The PDK used here is IHP SG13G2 with a modified .lib file: the timing, capacitance and power values were changed, while the .lef, .gds and wire RC files are unchanged. All results below are for the modified .lib, and differ from what the original PDK gives.

===== src/rtl/mem_port_arbiter_pkg.sv =====
// Shared types and constants for the two-port peripheral arbiter: memory protocol
// widths and codes, FSM state encoding, wait-counter width and port indices.
package mem_port_arbiter_pkg;

  localparam int ADDR_W      = 32;
  localparam int WORD_W      = 32;
  localparam int MEM_COUNT_W = 2;
  localparam int MEM_CODE_W  = 2;
  localparam int ARB_CNT_W   = 4;

  localparam logic [MEM_COUNT_W-1:0] MEM_COUNT_NONE = 2'd0;
  localparam logic [MEM_COUNT_W-1:0] MEM_COUNT_BYTE = 2'd1;
  localparam logic [MEM_COUNT_W-1:0] MEM_COUNT_HALF = 2'd2;
  localparam logic [MEM_COUNT_W-1:0] MEM_COUNT_WORD = 2'd3;

  localparam logic [MEM_CODE_W-1:0] MEM_CODE_INVALID    = 2'd0;
  localparam logic [MEM_CODE_W-1:0] MEM_CODE_READ       = 2'd1;
  localparam logic [MEM_CODE_W-1:0] MEM_CODE_WRITE      = 2'd2;
  localparam logic [MEM_CODE_W-1:0] MEM_CODE_MISALIGNED = 2'd3;

  localparam logic ARB_PORT0 = 1'b0;
  localparam logic ARB_PORT1 = 1'b1;

  typedef enum logic [1:0] {
    ARB_IDLE  = 2'd0,
    ARB_ISSUE = 2'd1,
    ARB_WAIT  = 2'd2,
    ARB_RESP  = 2'd3
  } arb_state_e;

  typedef struct packed {
    logic [ADDR_W-1:0]      addr;
    logic [MEM_COUNT_W-1:0] count;
    logic                   wr_en;
    logic [WORD_W-1:0]      wr_data;
  } mem_req_t;

  function automatic logic req_valid(input logic [MEM_COUNT_W-1:0] count);
    return count != MEM_COUNT_NONE;
  endfunction

endpackage


===== src/rtl/mem_port_arbiter_arb_grant_select.sv =====
// Combinational grant picker for two requesters. With ARB_ROUND_ROBIN_EN defined a
// contested grant goes to the port not granted last; otherwise port 0 always wins.
module arb_grant_select
  import mem_port_arbiter_pkg::*;
(
  input  logic [1:0] req,
  input  logic       last_grant,
  output logic       grant
);

  always_comb begin
    grant = ARB_PORT0;
    case (req)
      2'b10: grant = ARB_PORT1;
`ifdef ARB_ROUND_ROBIN_EN
      2'b11: grant = ~last_grant;
`else
      2'b11: grant = ARB_PORT0;
`endif
      default: grant = ARB_PORT0;
    endcase
  end

`ifndef ARB_ROUND_ROBIN_EN
  logic unused_last_grant;
  assign unused_last_grant = last_grant;
`endif

endmodule


===== src/rtl/mem_port_arbiter.sv =====
// Shares one peripheral port between two requesters; issues one single-cycle request and
// captures the response after PER_LATENCY cycles. ARB_ROUND_ROBIN_EN selects round-robin.
//   state | meaning
//   IDLE  | sample requests, grant one and latch it onto the peripheral port
//   ISSUE | peripheral sees the request for exactly one cycle
//   WAIT  | count down the peripheral latency, then capture data and code
//   RESP  | granted port shows the captured response for one cycle
module mem_port_arbiter
  import mem_port_arbiter_pkg::*;
#(
  parameter int PER_LATENCY = 1
) (
  input  logic                   clk,
  input  logic                   aresetn,
  input  logic [ADDR_W-1:0]      i_req0_addr,
  input  logic [MEM_COUNT_W-1:0] i_req0_count,
  input  logic                   i_req0_wr_en,
  input  logic [WORD_W-1:0]      i_req0_wr_data,
  output logic [WORD_W-1:0]      o_res0_rd_data,
  output logic [MEM_CODE_W-1:0]  o_res0_code,
  input  logic [ADDR_W-1:0]      i_req1_addr,
  input  logic [MEM_COUNT_W-1:0] i_req1_count,
  input  logic                   i_req1_wr_en,
  input  logic [WORD_W-1:0]      i_req1_wr_data,
  output logic [WORD_W-1:0]      o_res1_rd_data,
  output logic [MEM_CODE_W-1:0]  o_res1_code,
  output logic [ADDR_W-1:0]      o_per_addr,
  output logic [MEM_COUNT_W-1:0] o_per_count,
  output logic                   o_per_wr_en,
  output logic [WORD_W-1:0]      o_per_wr_data,
  input  logic [WORD_W-1:0]      i_per_rd_data,
  input  logic [MEM_CODE_W-1:0]  i_per_code,
  output logic                   o_busy
);

  localparam logic [ARB_CNT_W-1:0] CNT_LOAD = ARB_CNT_W'(PER_LATENCY - 1);

  mem_req_t   req0, req1;
  logic [1:0] req_v;
  logic       grant;
  logic       last_grant;

  arb_state_e             state_q, state_d;
  logic                   gnt_q, gnt_d;
  logic [ARB_CNT_W-1:0]   cnt_q, cnt_d;
  mem_req_t               per_q, per_d;
  logic [WORD_W-1:0]      res0_data_q, res0_data_d, res1_data_q, res1_data_d;
  logic [MEM_CODE_W-1:0]  res0_code_q, res0_code_d, res1_code_q, res1_code_d;
  logic                   busy_q, busy_d;

  assign req0  = '{addr: i_req0_addr, count: i_req0_count, wr_en: i_req0_wr_en, wr_data: i_req0_wr_data};
  assign req1  = '{addr: i_req1_addr, count: i_req1_count, wr_en: i_req1_wr_en, wr_data: i_req1_wr_data};
  assign req_v = {req_valid(i_req1_count), req_valid(i_req0_count)};

`ifdef ARB_ROUND_ROBIN_EN
  logic last_q, last_d;
  assign last_grant = last_q;
`else
  assign last_grant = ARB_PORT0;
`endif

  arb_grant_select u_grant_select (
    .req        (req_v),
    .last_grant (last_grant),
    .grant      (grant)
  );

  always_comb begin
    state_d     = state_q;
    gnt_d       = gnt_q;
    cnt_d       = cnt_q;
    per_d       = per_q;
    res0_data_d = res0_data_q;
    res0_code_d = res0_code_q;
    res1_data_d = res1_data_q;
    res1_code_d = res1_code_q;
`ifdef ARB_ROUND_ROBIN_EN
    last_d      = last_q;
`endif
    case (state_q)
      ARB_IDLE: begin
        if (|req_v) begin
          gnt_d   = grant;
          per_d   = (grant == ARB_PORT1) ? req1 : req0;
          state_d = ARB_ISSUE;
`ifdef ARB_ROUND_ROBIN_EN
          last_d  = grant;
`endif
        end
      end
      ARB_ISSUE: begin
        // Address and write data are left as-is; only count/wr_en mark the request.
        per_d.count = MEM_COUNT_NONE;
        per_d.wr_en = 1'b0;
        cnt_d       = CNT_LOAD;
        state_d     = ARB_WAIT;
      end
      ARB_WAIT: begin
        if (cnt_q != '0) begin
          cnt_d = cnt_q - 1'b1;
        end else begin
          if (gnt_q == ARB_PORT1) begin
            res1_data_d = i_per_rd_data;
            res1_code_d = i_per_code;
          end else begin
            res0_data_d = i_per_rd_data;
            res0_code_d = i_per_code;
          end
          state_d = ARB_RESP;
        end
      end
      ARB_RESP: begin
        res0_data_d = '0;
        res0_code_d = MEM_CODE_INVALID;
        res1_data_d = '0;
        res1_code_d = MEM_CODE_INVALID;
        state_d     = ARB_IDLE;
      end
      default: state_d = ARB_IDLE;
    endcase
    busy_d = (state_d != ARB_IDLE);
  end

  always_ff @(posedge clk or negedge aresetn) begin
    if (!aresetn) begin
      state_q     <= ARB_IDLE;
      gnt_q       <= ARB_PORT0;
      cnt_q       <= '0;
      per_q       <= '{addr: '0, count: MEM_COUNT_NONE, wr_en: 1'b0, wr_data: '0};
      res0_data_q <= '0;
      res0_code_q <= MEM_CODE_INVALID;
      res1_data_q <= '0;
      res1_code_q <= MEM_CODE_INVALID;
      busy_q      <= 1'b0;
`ifdef ARB_ROUND_ROBIN_EN
      last_q      <= ARB_PORT0;
`endif
    end else begin
      state_q     <= state_d;
      gnt_q       <= gnt_d;
      cnt_q       <= cnt_d;
      per_q       <= per_d;
      res0_data_q <= res0_data_d;
      res0_code_q <= res0_code_d;
      res1_data_q <= res1_data_d;
      res1_code_q <= res1_code_d;
      busy_q      <= busy_d;
`ifdef ARB_ROUND_ROBIN_EN
      last_q      <= last_d;
`endif
    end
  end

  assign o_per_addr     = per_q.addr;
  assign o_per_count    = per_q.count;
  assign o_per_wr_en    = per_q.wr_en;
  assign o_per_wr_data  = per_q.wr_data;
  assign o_res0_rd_data = res0_data_q;
  assign o_res0_code    = res0_code_q;
  assign o_res1_rd_data = res1_data_q;
  assign o_res1_code    = res1_code_q;
  assign o_busy         = busy_q;

endmodule


===== config.mk =====
export PLATFORM = ihp-sg13g2
export DESIGN_NAME = mem_port_arbiter
export DESIGN_NICKNAME = d
export VERILOG_FILES = /design/src/rtl/mem_port_arbiter_pkg.sv /design/src/rtl/mem_port_arbiter_arb_grant_select.sv /design/src/rtl/mem_port_arbiter.sv
export SDC_FILE = /design/constraint.sdc
export NUM_CORES = 1
export LEC_CHECK = 0
export BUFFER_PORTS_ARGS = -buffer_cell sg13g2_buf_4
export CORE_AREA = 25 25 176 254
export DETAILED_ROUTE_END_ITERATION = 10
export DIE_AREA = 0 0 201 279
export LIB_FILES = /design/modified/sg13g2_stdcell_typ_1p20V_25C.lib
export PLACE_DENSITY = 0.69
export SYNTH_ARGS = -nofsm -noshare
export SYNTH_HDL_FRONTEND = slang
export SYNTH_SLANG_ARGS = --single-unit

===== constraint.sdc =====
create_clock -name clk -period 2 [get_ports clk]
set_clock_uncertainty 0.1 [all_clocks]
set_input_delay 0.4 -clock clk [delete_from_list [all_inputs] [get_ports clk]]
set_output_delay 0.4 -clock clk [all_outputs]
set_load 0.01 [all_outputs]

===== ihp-sg13g2_excerpts/config.mk =====
# Some lines of ihp-sg13g2/config.mk
# The design's config.mk overrides what is set with ?=.
export DONT_USE_CELLS += \
sg13g2_lgcp_1 \
sg13g2_sighold \
sg13g2_slgcp_1 \
sg13g2_dfrbp_2
export CORE_MARGIN ?= 17.5
export PLACE_DENSITY ?= 0.65
export MIN_ROUTING_LAYER    ?= Metal2
export MAX_ROUTING_LAYER    ?= Metal5

===== ihp-sg13g2_excerpts/tech.lef =====
# Some lines of ihp-sg13g2/lef/sg13g2_tech.lef
LAYER Metal1
  TYPE ROUTING ;
  DIRECTION HORIZONTAL ;
  PITCH 0.42 ;
  WIDTH 0.16 ;
END Metal1
LAYER Metal2
  TYPE ROUTING ;
  DIRECTION VERTICAL ;
  PITCH 0.48 ;
  WIDTH 0.20 ;
END Metal2
LAYER Metal3
  TYPE ROUTING ;
  DIRECTION HORIZONTAL ;
  PITCH 0.42 ;
  WIDTH 0.20 ;
END Metal3
LAYER Metal4
  TYPE ROUTING ;
  DIRECTION VERTICAL ;
  PITCH 0.48 ;
  WIDTH 0.20 ;
END Metal4
LAYER Metal5
  TYPE ROUTING ;
  DIRECTION HORIZONTAL ;
  PITCH 0.42 ;
  WIDTH 0.20 ;
END Metal5
# Some lines of ihp-sg13g2/lef/sg13g2_stdcell.lef
SITE CoreSite
  CLASS CORE ;
  SIZE 0.48 BY 3.78 ;
END CoreSite

===== ihp-sg13g2_excerpts/setRC.tcl =====
# Some lines of ihp-sg13g2/setRC.tcl
# kohm/um and pF/um, for estimates until the routed wires are extracted.
set_layer_rc -layer Metal2 -resistance 2.53519E-03 -capacitance 1.69121E-04
set_layer_rc -layer Metal3 -resistance 1.54329E-03 -capacitance 1.82832E-04
set_layer_rc -layer Metal4 -resistance 6.31424E-04 -capacitance 1.66454E-04
set_layer_rc -layer Metal5 -resistance 6.84051E-04 -capacitance 8.57431E-05
set_wire_rc -signal -resistance 2.07259E-03 -capacitance 1.73072E-04
set_wire_rc -clock -resistance 2.48603E-03 -capacitance 1.44812E-04

===== ihp-sg13g2_excerpts/modified/cells.lib =====
/* Modified .lib (not the original IHP SG13G2 values) */
/* An excerpt, not the whole library; the values are the modified ones that the flow read. It holds,
   for a selection of cell families, the type with the most total area after synthesis of the first
   run. It also covers part of the worst setup path after layout of the first run. Some of that
   path's arcs have their delay table, with only the index points near the path's slews and loads.
   Further tables are examples, with their first few index points only. Other cells, attributes and
   tables are omitted. */
/* /design/modified/sg13g2_stdcell_typ_1p20V_25C.lib (modified) */
library (sg13g2_stdcell_typ_1p20V_25C) {
  delay_model : table_lookup;
  capacitive_load_unit (1,pf);
  leakage_power_unit : "1pW";
  time_unit : "1ns";
  voltage_unit : "1V";
  input_threshold_pct_fall : 50;
  input_threshold_pct_rise : 50;
  nom_voltage : 1.2;
  output_threshold_pct_fall : 50;
  output_threshold_pct_rise : 50;
  slew_lower_threshold_pct_fall : 20;
  slew_lower_threshold_pct_rise : 20;
  slew_upper_threshold_pct_fall : 80;
  slew_upper_threshold_pct_rise : 80;
  power_lut_template (POWER_7x7ds1) {
    variable_1 : input_transition_time;
    variable_2 : total_output_net_capacitance;
  }
  lu_table_template (TIMING_DELAY_7x7ds1) {
    variable_1 : input_net_transition;
    variable_2 : total_output_net_capacitance;
  }
  power_lut_template (passive_POWER_7x1ds1) {
    variable_1 : input_transition_time;
  }
  cell (sg13g2_a221oi_1) {
    area : 14.5152;
    cell_leakage_power : 77.3494;
    pin (Y) {
      direction : "output";
      function : "!((A1*A2)+(B1*B2)+C1)";
      timing () {
        related_pin : "A1";
        timing_sense : negative_unate;
        timing_type : combinational;
        cell_rise (TIMING_DELAY_7x7ds1) {
          index_1 ("0.0186, 0.0966, 0.174");
          index_2 ("0.001, 0.0234");
          values ( \
            "0.118537, 0.341159", \
            "0.150002, 0.374958", \
            "0.17184, 0.400436" \
          );
        }
      }
      internal_power () {
        related_pin : "C1";
        rise_power (POWER_7x7ds1) {
          index_1 ("0.0186, 0.0966, 0.174");
          index_2 ("0.001, 0.0234, 0.039");
          values ( \
            "0.00318702, 0.00345423, 0.00345512", \
            "0.00306449, 0.00324986, 0.00327944", \
            "0.00317959, 0.00325409, 0.00322855" \
          );
        }
      }
    }
    pin (A1) {
      direction : "input";
      capacitance : 0.00311488;
      rise_capacitance : 0.00308831;
      fall_capacitance : 0.00314144;
    }
    pin (A2) {
      direction : "input";
      capacitance : 0.00315259;
      rise_capacitance : 0.0032033;
      fall_capacitance : 0.0031019;
    }
    pin (B1) {
      direction : "input";
      capacitance : 0.00307076;
      rise_capacitance : 0.00306202;
      fall_capacitance : 0.00307949;
    }
    pin (B2) {
      direction : "input";
      capacitance : 0.00317162;
      rise_capacitance : 0.00323951;
      fall_capacitance : 0.00310374;
    }
    pin (C1) {
      direction : "input";
      capacitance : 0.0029987;
      rise_capacitance : 0.00308004;
      fall_capacitance : 0.00291735;
    }
  }
  cell (sg13g2_and3_1) {
    area : 12.7008;
    cell_leakage_power : 104.13;
    pin (X) {
      direction : "output";
      function : "(A*B*C)";
      timing () {
        related_pin : "A";
        timing_sense : positive_unate;
        timing_type : combinational;
        cell_rise (TIMING_DELAY_7x7ds1) {
          index_1 ("0.0186, 0.0966, 0.174");
          index_2 ("0.001, 0.0234");
          values ( \
            "0.132154, 0.243297", \
            "0.178899, 0.290792", \
            "0.212928, 0.327078" \
          );
        }
      }
    }
    pin (A) {
      direction : "input";
      capacitance : 0.00301751;
      rise_capacitance : 0.00300903;
      fall_capacitance : 0.00302597;
    }
    pin (B) {
      direction : "input";
      capacitance : 0.00299215;
      rise_capacitance : 0.00304227;
      fall_capacitance : 0.00294203;
    }
    pin (C) {
      direction : "input";
      capacitance : 0.00300175;
      rise_capacitance : 0.00306617;
      fall_capacitance : 0.00293734;
    }
  }
  cell (sg13g2_buf_16) {
    area : 45.36;
    pin (X) {
      direction : "output";
      function : "A";
      timing () {
        related_pin : "A";
        timing_sense : positive_unate;
        timing_type : combinational;
        cell_rise (TIMING_DELAY_7x7ds1) {
          index_1 ("0.0186, 0.0966");
          index_2 ("0.001, 0.3744, 0.624");
          values ( \
            "0.114738, 0.266381, 0.356706", \
            "0.1919, 0.345991, 0.436125" \
          );
        }
      }
    }
    pin (A) {
      direction : "input";
      capacitance : 0.0151744;
      rise_capacitance : 0.0154289;
      fall_capacitance : 0.01492;
    }
  }
  cell (sg13g2_buf_2) {
    area : 9.072;
    cell_leakage_power : 119.82;
    pin (X) {
      direction : "output";
      function : "A";
    }
    pin (A) {
      direction : "input";
      capacitance : 0.00233114;
      rise_capacitance : 0.00237007;
      fall_capacitance : 0.00229221;
    }
  }
  cell (sg13g2_buf_8) {
    area : 23.5872;
    pin (X) {
      direction : "output";
      function : "A";
      timing () {
        related_pin : "A";
        timing_sense : positive_unate;
        timing_type : combinational;
        cell_rise (TIMING_DELAY_7x7ds1) {
          index_1 ("0.0186, 0.0966, 0.174, 0.3294");
          index_2 ("0.001, 0.1872");
          values ( \
            "0.114534, 0.263858", \
            "0.192041, 0.343775", \
            "0.242466, 0.398225", \
            "0.31538, 0.480288" \
          );
        }
      }
    }
    pin (A) {
      direction : "input";
      capacitance : 0.00762354;
      rise_capacitance : 0.00775088;
      fall_capacitance : 0.00749622;
    }
  }
  cell (sg13g2_dfrbpq_1) {
    area : 48.9888;
    cell_leakage_power : 347.151;
    pin (Q) {
      direction : "output";
      function : "IQ";
    }
    pin (CLK) {
      direction : "input";
      capacitance : 0.00290816;
      rise_capacitance : 0.00311782;
      fall_capacitance : 0.00266357;
      internal_power () {
        rise_power (passive_POWER_7x1ds1) {
          index_1 ("0.0186, 0.0966");
          values ( \
            "0.00894791, 0.00863501" \
          );
        }
      }
    }
    pin (D) {
      direction : "input";
      capacitance : 0.0014906;
      rise_capacitance : 0.00148001;
      fall_capacitance : 0.00150121;
    }
    pin (RESET_B) {
      direction : "input";
      capacitance : 0.00534099;
      rise_capacitance : 0.00535142;
      fall_capacitance : 0.0053323;
    }
    ff (IQ,IQN) {
      clear : "RESET_B'";
      clocked_on : "CLK";
      next_state : "D";
    }
  }
  cell (sg13g2_dfrbpq_2) {
    area : 50.8032;
    pin (Q) {
      direction : "output";
      function : "IQ";
      timing () {
        related_pin : "CLK";
        timing_sense : non_unate;
        timing_type : rising_edge;
        cell_fall (TIMING_DELAY_7x7ds1) {
          index_1 ("0.0186, 0.0966");
          index_2 ("0.001, 0.0468");
          values ( \
            "0.241854, 0.332295", \
            "0.296341, 0.386677" \
          );
        }
      }
    }
    pin (CLK) {
      direction : "input";
      capacitance : 0.00291801;
      rise_capacitance : 0.00312802;
      fall_capacitance : 0.002673;
    }
    pin (D) {
      direction : "input";
      capacitance : 0.00149444;
      rise_capacitance : 0.001484;
      fall_capacitance : 0.0015049;
    }
    pin (RESET_B) {
      direction : "input";
      capacitance : 0.00538726;
      rise_capacitance : 0.00539813;
      fall_capacitance : 0.00537819;
    }
    ff (IQ,IQN) {
      clear : "RESET_B'";
      clocked_on : "CLK";
      next_state : "D";
    }
  }
  cell (sg13g2_inv_1) {
    area : 5.4432;
    cell_leakage_power : 49.1425;
    pin (Y) {
      direction : "output";
      function : "!(A)";
      timing () {
        related_pin : "A";
        timing_sense : negative_unate;
        timing_type : combinational;
        cell_rise (TIMING_DELAY_7x7ds1) {
          index_1 ("0.0186, 0.0966");
          index_2 ("0.001, 0.0234, 0.039");
          values ( \
            "0.0312583, 0.129043, 0.194768", \
            "0.0605468, 0.193616, 0.26196" \
          );
        }
      }
    }
    pin (A) {
      direction : "input";
      capacitance : 0.00283878;
      rise_capacitance : 0.00289001;
      fall_capacitance : 0.00278755;
    }
  }
  cell (sg13g2_nand3_1) {
    area : 9.072;
    cell_leakage_power : 46.2079;
    pin (Y) {
      direction : "output";
      function : "!(A*B*C)";
      timing () {
        related_pin : "A";
        timing_sense : negative_unate;
        timing_type : combinational;
        cell_rise (TIMING_DELAY_7x7ds1) {
          index_1 ("0.174, 0.3294");
          index_2 ("0.001, 0.0234, 0.039");
          values ( \
            "0.120254, 0.32805, 0.426101", \
            "0.150643, 0.432894, 0.55595" \
          );
        }
      }
      internal_power () {
        related_pin : "C";
        rise_power (POWER_7x7ds1) {
          index_1 ("0.0186, 0.0966");
          index_2 ("0.001, 0.0234");
          values ( \
            "0.0021421, 0.00215296", \
            "0.00194873, 0.00205578" \
          );
        }
      }
    }
    pin (A) {
      direction : "input";
      capacitance : 0.00273578;
      rise_capacitance : 0.00276995;
      fall_capacitance : 0.00270161;
    }
    pin (B) {
      direction : "input";
      capacitance : 0.00285902;
      rise_capacitance : 0.00295916;
      fall_capacitance : 0.00275887;
    }
    pin (C) {
      direction : "input";
      capacitance : 0.00283021;
      rise_capacitance : 0.00294524;
      fall_capacitance : 0.00271519;
    }
  }
  cell (sg13g2_nand4_1) {
    area : 10.8864;
    pin (Y) {
      direction : "output";
      function : "!(A*B*C*D)";
      timing () {
        related_pin : "A";
        timing_sense : negative_unate;
        timing_type : combinational;
        cell_fall (TIMING_DELAY_7x7ds1) {
          index_1 ("0.0186, 0.0966");
          index_2 ("0.001, 0.0234");
          values ( \
            "0.11257, 0.465334", \
            "0.164069, 0.530917" \
          );
        }
      }
    }
    pin (A) {
      direction : "input";
      capacitance : 0.00272748;
      rise_capacitance : 0.00275735;
      fall_capacitance : 0.0026976;
    }
    pin (B) {
      direction : "input";
      capacitance : 0.00285982;
      rise_capacitance : 0.00295163;
      fall_capacitance : 0.00276801;
    }
    pin (C) {
      direction : "input";
      capacitance : 0.00287762;
      rise_capacitance : 0.0029815;
      fall_capacitance : 0.00277373;
    }
    pin (D) {
      direction : "input";
      capacitance : 0.00284937;
      rise_capacitance : 0.00296521;
      fall_capacitance : 0.00273355;
    }
  }
  cell (sg13g2_nor3_1) {
    area : 9.072;
    cell_leakage_power : 47.5421;
    pin (Y) {
      direction : "output";
      function : "!(A+B+C)";
    }
    pin (A) {
      direction : "input";
      capacitance : 0.00240878;
      rise_capacitance : 0.0023761;
      fall_capacitance : 0.00244146;
    }
    pin (B) {
      direction : "input";
      capacitance : 0.00241781;
      rise_capacitance : 0.00241012;
      fall_capacitance : 0.0024255;
    }
    pin (C) {
      direction : "input";
      capacitance : 0.00231901;
      rise_capacitance : 0.00238094;
      fall_capacitance : 0.00225707;
    }
  }
  cell (sg13g2_nor4_2) {
    area : 21.7728;
    pin (Y) {
      direction : "output";
      function : "!(A+B+C+D)";
      timing () {
        related_pin : "A";
        timing_sense : negative_unate;
        timing_type : combinational;
        cell_rise (TIMING_DELAY_7x7ds1) {
          index_1 ("0.0186, 0.0966, 0.174");
          index_2 ("0.001, 0.0468");
          values ( \
            "0.175702, 0.61006", \
            "0.215923, 0.65115", \
            "0.242236, 0.682013" \
          );
        }
      }
    }
    pin (A) {
      direction : "input";
      capacitance : 0.0046071;
      rise_capacitance : 0.00455388;
      fall_capacitance : 0.00466032;
    }
    pin (B) {
      direction : "input";
      capacitance : 0.00457373;
      rise_capacitance : 0.00455985;
      fall_capacitance : 0.0045876;
    }
    pin (C) {
      direction : "input";
      capacitance : 0.00453765;
      rise_capacitance : 0.00456012;
      fall_capacitance : 0.00451518;
    }
    pin (D) {
      direction : "input";
      capacitance : 0.00442718;
      rise_capacitance : 0.00457494;
      fall_capacitance : 0.00427941;
    }
  }
  cell (sg13g2_o21ai_1) {
    area : 9.072;
    cell_leakage_power : 108.91;
    pin (Y) {
      direction : "output";
      function : "!((A1+A2)*B1)";
      timing () {
        related_pin : "A1";
        timing_sense : negative_unate;
        timing_type : combinational;
        cell_rise (TIMING_DELAY_7x7ds1) {
          index_1 ("0.0186, 0.0966, 0.174");
          index_2 ("0.001, 0.0234, 0.039");
          values ( \
            "0.104273, 0.348858, 0.516335", \
            "0.148743, 0.39941, 0.567328", \
            "0.177659, 0.442673, 0.611206" \
          );
        }
      }
    }
    pin (A1) {
      direction : "input";
      capacitance : 0.00300068;
      rise_capacitance : 0.00308312;
      fall_capacitance : 0.00291824;
    }
    pin (A2) {
      direction : "input";
      capacitance : 0.00297313;
      rise_capacitance : 0.00313951;
      fall_capacitance : 0.00280676;
    }
    pin (B1) {
      direction : "input";
      capacitance : 0.00285657;
      rise_capacitance : 0.00293666;
      fall_capacitance : 0.00277648;
    }
  }
  cell (sg13g2_or2_1) {
    area : 9.072;
    cell_leakage_power : 51.7028;
    pin (X) {
      direction : "output";
      function : "(A+B)";
      timing () {
        related_pin : "A";
        timing_sense : positive_unate;
        timing_type : combinational;
        cell_rise (TIMING_DELAY_7x7ds1) {
          index_1 ("0.0186, 0.0966");
          index_2 ("0.001, 0.0234, 0.039");
          values ( \
            "0.103151, 0.223884, 0.303366", \
            "0.171161, 0.292851, 0.372431" \
          );
        }
      }
    }
    pin (A) {
      direction : "input";
      capacitance : 0.0025675;
      rise_capacitance : 0.00255767;
      fall_capacitance : 0.00257732;
    }
    pin (B) {
      direction : "input";
      capacitance : 0.002389;
      rise_capacitance : 0.00244292;
      fall_capacitance : 0.00233508;
    }
  }
}

(results with the modified .lib)
; ---- The excerpt's cells in the synthesized netlist of the first run
[synth_cells_by_type]
columns = lib_cell, n, total_area_um2
row1 = dfrbpq_1, 143, 7005.4
row2 = nand3_1, 131, 1188.4
row3 = a221oi_1, 64, 929.0
row4 = nand4_1, 70, 762.0
row5 = inv_1, 130, 707.6
row6 = o21ai_1, 73, 662.3
row7 = nor3_1, 65, 589.7
row8 = buf_2, 34, 308.4
row9 = buf_8, 12, 283.0
row10 = buf_16, 3, 136.1
row11 = nor4_2, 2, 43.5
row12 = or2_1, 3, 27.2
row13 = and3_1, 1, 12.7
row14 = types not in the excerpt (14), 98, 827.3
row15 = total, 829, 13482.8

; ---- Cell delays on the worst setup path of the routed design of the first run
; With extracted wires. A load is pins plus wire; the timer also models wire resistance, so a delay can differ from the table's value at that load.
[layout_path_start]
kind = register -> register
launch_clk_at_ns = 0.8163
[layout_path_arcs]
columns = lib_cell, pins, edges, wire_delay_in_ns, input_slew_ns, output_load_pF, cell_delay_ns
row1 = dfrbpq_2, CLK to Q, rise to fall, 0.0000, 0.0533, 0.0122, 0.2882
row2 = nor4_2, A to Y, fall to rise, 0.0001, 0.0464, 0.0179, 0.3505
row3 = buf_8, A to X, rise to rise, 0.0001, 0.3224, 0.0866, 0.3857
row4 = buf_8, A to X, rise to rise, 0.0011, 0.1315, 0.0239, 0.2336
row5 = buf_16, A to X, rise to rise, 0.0005, 0.0618, 0.0398, 0.1733
row6 = nand4_1, A to Y, rise to fall, 0.0002, 0.0520, 0.0098, 0.2764
row7 = nand3_1, A to Y, fall to rise, 0.0002, 0.3047, 0.0053, 0.1974
[layout_capture]
arrival_ns = 2.7235
required_ns = 2.5119
setup_slack_ns = -0.2116

(results with the modified .lib)
==> impl_metrics.toml, run 1 <==
[outcome]
status = "finished, violations left"
violations = "fanout limit, setup timing"

[route]
metal3_length_mm = 25.5
first_pass_iters = 5
wl_per_cell_um = 38.8
routed-wl-metal4_mm = 5.30
drc = 0
wl_metal2_mm = 27.7
num_vias = 9908
wl_mm = 58.6
via_per_inst = 6.57
drt_iter0_drc = 1042
drtAntennaViolNets = 0

[critical_path]
crit_slowest_cell = "buf_8"
crit_path_end_kind = "register"
crit_top_cell = "buf_8"
criticalPathCategory = "reg -> reg"
path_cells = "nor4_2 > buf_8 > buf_8 > buf_16 > nand4_1 > nand3_1"
crit_path_max_fanout = 8
crit_required_ns = 2.51
cp-start-kind = "register"
slowest_delay_ns = 0.39
crit_arrival_ns = 2.72

[yosys]
syn_avg_cell_area_um2 = 16.3
synth_cells = 829
synth-seq-area-share = 0.520
syn-cell-area_um2 = 13500
synthTopCellsByArea = "dfrbpq_1 52%, nand3_1 8.8%, a221oi_1 6.9%"
synth_nets = 999
synth_area_leader_cell = "dfrbpq_1"
synthDominantCellAreaShare = 0.520
ys_ff_latch = 143
ys_types = 27
synth_warnings = 1

[cells_and_area]
areaGrowthSynthToFinish_pct = 92.6
n_antenna_cell = 0
fin_util = 0.762
multi_input_comb_area_um2 = 5120
num-fill-cells = 1111
drive_gt1_frac = 0.391
regArea_um2 = 7060
num-nets-final = 1665

[grt]
grtUsageTotal = 0.123
antenna_found_initial = 0
grt_pass1_vias = 9663
grt_max_degree = 17
overflow = 0
grt_pass1_wl_mm = 76.4

[clocking]
clock_latency_ns = 0.84
path_clk_slew_ns = 0.07
numCtsBuffers = 49
clock_path_buffers = 3
cts_tree = "built"
htreeDepth = 5
clock_sinks = 143
cts-root-buf = "buf_8"

[min_path]
hold_path.class = "in -> async"

[timing]
setup_viol = 76
rsz0062_at_grt = "true"
drv_fanout = 1
tightest_slew_ns = 0.573
slew_viol_final = 0
relSlewSlack = 0.771
fmax_ghz = 0.452
fin_crit_sh = 1.11
post-route-worst-setup-slack_ns = -0.212
hold_viol_final = 0
tns_ns = -5.02
fin_crit_ns = 2.21

[die]
io_pins = 306
start_util = 0.396
well_tap_count = 0
coreArea_um2 = 34100
num_rows = 60
die_area_um2 = 56100
die_h_um = 279
die_x_um = 201

[placed_design]
placement.io_buffers = 305
gp_congestion = 0.635
dp_hpwl_mm = 34.6

[pwr]
power.density_nw_per_um2 = 586
power_leakage_nw = 614
ir_drop_mv = 10.6

[flow_run]
cap_viol_max_count = 0
[path summary, 6_finish.rpt]
kind                                        start                 end  slack, ns  cells past startpoint
min in group clk                  i_req1_count[0]      o_per_count[0]       0.22                      4
worst max register to register           cnt_q[0]  o_res1_rd_data[16]      -0.21                      6
worst min-delay path                      aresetn      o_per_addr[22]       0.18                      2
worst min register to register  o_per_wr_data[18]   o_per_wr_data[18]       0.36                      2
max in group asynchronous                 aresetn   o_per_wr_data[27]       0.22                      5
worst max-delay path                     cnt_q[0]  o_res1_rd_data[16]      -0.21                      6
[layout by cell type (no fill, tap or decap), types with 9 or more instances in the layout]
cell type / netlist / final
nor3_2: 0 / 56
buf_16: 3 / 36
buf_1: 36 / 93
a221oi_1: 64 / 64
nand2_1: 20 / 20
o21ai_1: 73 / 73
nand3_1: 131 / 131
nor3_1: 65 / 9
nand4_1: 70 / 70
buf_2: 34 / 40
buf_4: 5 / 251
nor2b_1: 16 / 15
inv_1: 130 / 145
buf_8: 12 / 169
dfrbpq_1: 143 / 115
dlygate4sd3_1: 0 / 165
dfrbpq_2: 0 / 28
[cell usage after synthesis]
| library cell | number |
|---|---|
| nand2_1 | 20 |
| nand4_1 | 70 |
| inv_1 | 130 |
| inv_2 | 1 |
| nor4_2 | 2 |
| nor2_1 | 5 |
| a21oi_1 | 5 |
| and2_1 | 1 |
| nand3_1 | 131 |
| buf_8 | 12 |
| buf_16 | 3 |
| or2_1 | 3 |
| nor2_2 | 1 |
| a22oi_1 | 1 |
| dfrbpq_1 | 143 |
| nand3b_1 | 2 |
| nor3_1 | 65 |
| nand2b_1 | 2 |
| a21o_1 | 2 |
| nor2b_1 | 16 |
| o21ai_1 | 73 |
| or4_1 | 1 |
| buf_4 | 5 |
| buf_2 | 34 |
| a221oi_1 | 64 |
| and3_1 | 1 |
| buf_1 | 36 |
[sequential cells by signal, indices dropped and copies added (netlist names)]
signal          cells
o_per_addr         32
o_per_wr_data      32
o_res0_rd_data     32
o_res1_rd_data     32
cnt_q               4
o_per_count         2
o_res0_code         2
o_res1_code         2
state_q             2
gnt_q               1
o_busy              1
o_per_wr_en         1
[critical path: cells and delay by family (launching register included)]
kind | cells | cell delay [ns]
buffers and inverters | 3 | 0.79
and+or+nand+nor | 3 | 0.83
DFF | 1 | 0.29
[final cells by class]
cell class	count	area share
Timing Repair Buffer	705	0.442
Sequential cell	143	0.272
Multi-Input combinational cell	465	0.197
Clock buffer	49	0.0579
Inverter	131	0.0275
Clock inverter	15	0.00314
[routing by layer]
metal / share of wire / vias to the layer above / global-route usage
Metal1: - / 4423 / -
Metal2: 0.47 / 4748 / 0.295
Metal3: 0.44 / 735 / 0.197
Metal4: 0.090 / 2 / 0.0114
Metal5: 0.00015 / - / 0
[repair_timing]
item | CTS | global route
endpoints found under the hold margin | 135 | 0
hold buffers | 165 | 0
resized for setup | 53 | 198
pin swaps | 36 | 42
setup endpoints to repair | 98 | 187
setup buffers | 7 | 13
[cell families (layout without fill, tap and decap cells)]
logic type | Yosys count | in the layout | share of synthesized area
buf+inv | 221 | 900 | 0.132
compound gates | 145 | 145 | 0.124
flops | 143 | 143 | 0.520
simple gates | 320 | 320 | 0.225
[stage by stage]
step                      worst slack, ns  hold WS, ns  power [W]  area (um2)  cells
after floorplan                  0.000635        0.350    0.00722       13500    829
after global placement             -0.109        0.328     0.0100       19500   1255
after detailed placement           -0.698        0.331     0.0101       19500   1261
after CTS                         -0.0845        0.128     0.0135       24200   1496
after global routing               -0.271        0.170     0.0159       26000   1508
final                              -0.212        0.182     0.0152       26000   1508
[power by group]
part	total, W	internal (W)	switching [W]
registers	0.00517	0.00448	0.000692
logic	0.00707	0.00366	0.00341
clock network	0.00297	0.00187	0.00110
total	0.0152	0.0100	0.00520
No activity file was read; power rests on OpenSTA's default activity.
==> run 2: changes to the inputs <==
--- a/config.mk
+++ b/config.mk
@@ -6,9 +6,9 @@
 export NUM_CORES = 1
 export LEC_CHECK = 0
 export BUFFER_PORTS_ARGS = -buffer_cell sg13g2_buf_4
-export CORE_AREA = 25 25 176 254
+export CORE_AREA = 25 25 165 272
 export DETAILED_ROUTE_END_ITERATION = 10
-export DIE_AREA = 0 0 201 279
+export DIE_AREA = 0 0 190 297
 export LIB_FILES = /design/modified/sg13g2_stdcell_typ_1p20V_25C.lib
 export PLACE_DENSITY = 0.69
 export SYNTH_ARGS = -nofsm -noshare
(results with the modified .lib)
==> run 2 against run 1 <==
  * The flow still finishes with violations (fanout limit, setup timing)
  * Critical endpoint is now o_res1_rd_data[14]
  * Global-route usage is 0.46 points lower
  * Sequential power about the same
  * Critical path type unchanged
  * First-iteration DRC count fell by 1.3%
  * Critical path depth is the same
==> impl_metrics.toml, run 2 (same netlist as run 1, synthesis figures left out) <==
[outcome]
status = "finished, violations left"
violations = "fanout limit, setup timing"

[placed_design]
gp_congestion = 0.610
post-place-ws_ns = -0.182
dp_hpwl_mm = 34.8
post-place-cells = 1249
place_area_um2 = 19500
placement.io_buffers = 305

[flow_run]
cap_viol_max_count = 0

[clocking]
clock_sinks = 143
numCtsBuffers = 49
htreeDepth = 5
clock_latency_ns = 0.85
path_clk_slew_ns = 0.06
clock_path_buffers = 3
cts-root-buf = "buf_8"
cts_tree = "built"

[grt]
antenna_found_initial = 0
grtUsageTotal = 0.119
overflow = 0
grt_max_degree = 17
grt_pass1_vias = 9491
grt_pass1_wl_mm = 74.6

[cells_and_area]
design_area_um2 = 25900
regArea_um2 = 7090
num-nets-final = 1650
multi_input_comb_area_um2 = 4880
layout_commonest_cell = "buf_4"
mostFrequentLayoutCells = "230 x buf_4, 182 x buf_8, 164 x dlygate4sd3_1"
areaGrowthSynthToFinish_pct = 92.0
final_cell_count_no_fill = 1493
n_antenna_cell = 0
drive_gt1_frac = 0.380
num-fill-cells = 1103

[route]
drc = 0
wl_per_cell_um = 37.1
first_pass_iters = 5
wl_mm = 55.4
drtAntennaViolNets = 0
drt_iter0_drc = 1028
num_vias = 9841
via_per_inst = 6.59

[timing]
fin_crit_sh = 1.19
tightest_slew_ns = 0.516
drv_fanout = 1
fin_crit_ns = 2.37
hold_viol_final = 0
fmax_ghz = 0.422
setup_viol = 84
slew_viol_final = 0
rsz0062_at_grt = "true"
relSlewSlack = 0.794
post-route-worst-setup-slack_ns = -0.371

[die]
die_x_um = 190
die_h_um = 297
io_pins = 306
die_area_um2 = 56400
well_tap_count = 0
num_rows = 64
coreArea_um2 = 33700
start_util = 0.400

[min_path]
hold_end = "o_busy"
worstHoldPathCells = 4
hold_path.class = "in -> reg"
min_from = "i_req1_count[0]"

[pwr]
power_w = 0.0150
power_leakage_nw = 602
ir_drop_mv = 8.42
power.density_nw_per_um2 = 580

[critical_path]
crit_path_max_fanout = 6
criticalPathCategory = "reg -> reg"
timing.rr.start = "cnt_q[0]"
cp-start-kind = "register"
worst-r2r-cell-count = 6
crit_path_end_kind = "register"
r2r_end = "o_res1_rd_data[14]"
r2r_slack_ns = -0.37
crit_arrival_ns = 2.86
crit_required_ns = 2.49
[run 2: changes by cell type in the layout (fill, tap and decap cells not counted), moves of 5 or more]
cell      delta
nor3_2      -34
buf_8       +13
buf_4       -21
dfrbpq_1    -16
nor3_1      +34
buf_16       +5
dfrbpq_2    +16
buf_1        -9
[run 2: what timing repair did]
| item | CTS | global route |
|---|---|---|
| setup endpoints to repair | 132 | 193 |
| hold endpoints to repair | 132 | 0 |
| setup buffers | 9 | 10 |
| pin swaps | 33 | 78 |
| hold buffers | 164 | 0 |
| gates resized for setup | 41 | 201 |
[run 2: how the worst max path moves through the flow]
stage,end,start,depth (start not counted),slack (ns)
final,o_res1_rd_data[14],cnt_q[0],6,-0.37
after global routing,o_res1_rd_data[11],cnt_q[0],6,-0.39
after CTS,o_res1_rd_data[4],cnt_q[3],5,-0.13
after detailed placement,o_res0_rd_data[26],state_q[0],6,-0.18
after global placement,o_res0_rd_data[26],state_q[0],6,-0.16
after floorplan,o_res0_rd_data[1],cnt_q[0],7,0.0006
[run 2: worst max-delay path, stage by stage, from the launching register on]
cell	delay [ns]
dfrbpq_2	0.29
nor4_2	0.33
buf_1	0.33
buf_8	0.28
buf_16	0.21
nand4_1	0.30
nand3_1	0.27
[run 2: per-layer routing]
metal	vias to the layer above	routed length [um]	track usage
Metal1	4398	-	-
Metal2	4777	27400	0.306
Metal4	4	5060	0.00880
Metal5	-	36	0
Metal3	662	22900	0.174
[run 2: layout make-up]
| type | count | share of cell area |
|---|---|---|
| Timing Repair Buffer | 690 | 0.449 |
| Sequential cell | 143 | 0.274 |
| Multi-Input combinational cell | 465 | 0.188 |
| Clock buffer | 49 | 0.0581 |
| Inverter | 131 | 0.0277 |
| Clock inverter | 15 | 0.00315 |
[run 2: stage by stage]
step                      hold WS [ns]   util  TNS, ns
after global placement           0.327  0.578    -8.12
final                            0.151  0.769    -8.12
after CTS                       0.0688  0.716    -2.24
after global routing             0.114  0.769   -18.20
after floorplan                  0.350      -        0
after detailed placement         0.334  0.578   -13.13
[run 2: power breakdown]
part / internal, W / switching [W]
sequential: 0.00450 / 0.000688
clock: 0.00187 / 0.00108
combinational: 0.00363 / 0.00324
total: 0.0100 / 0.00500
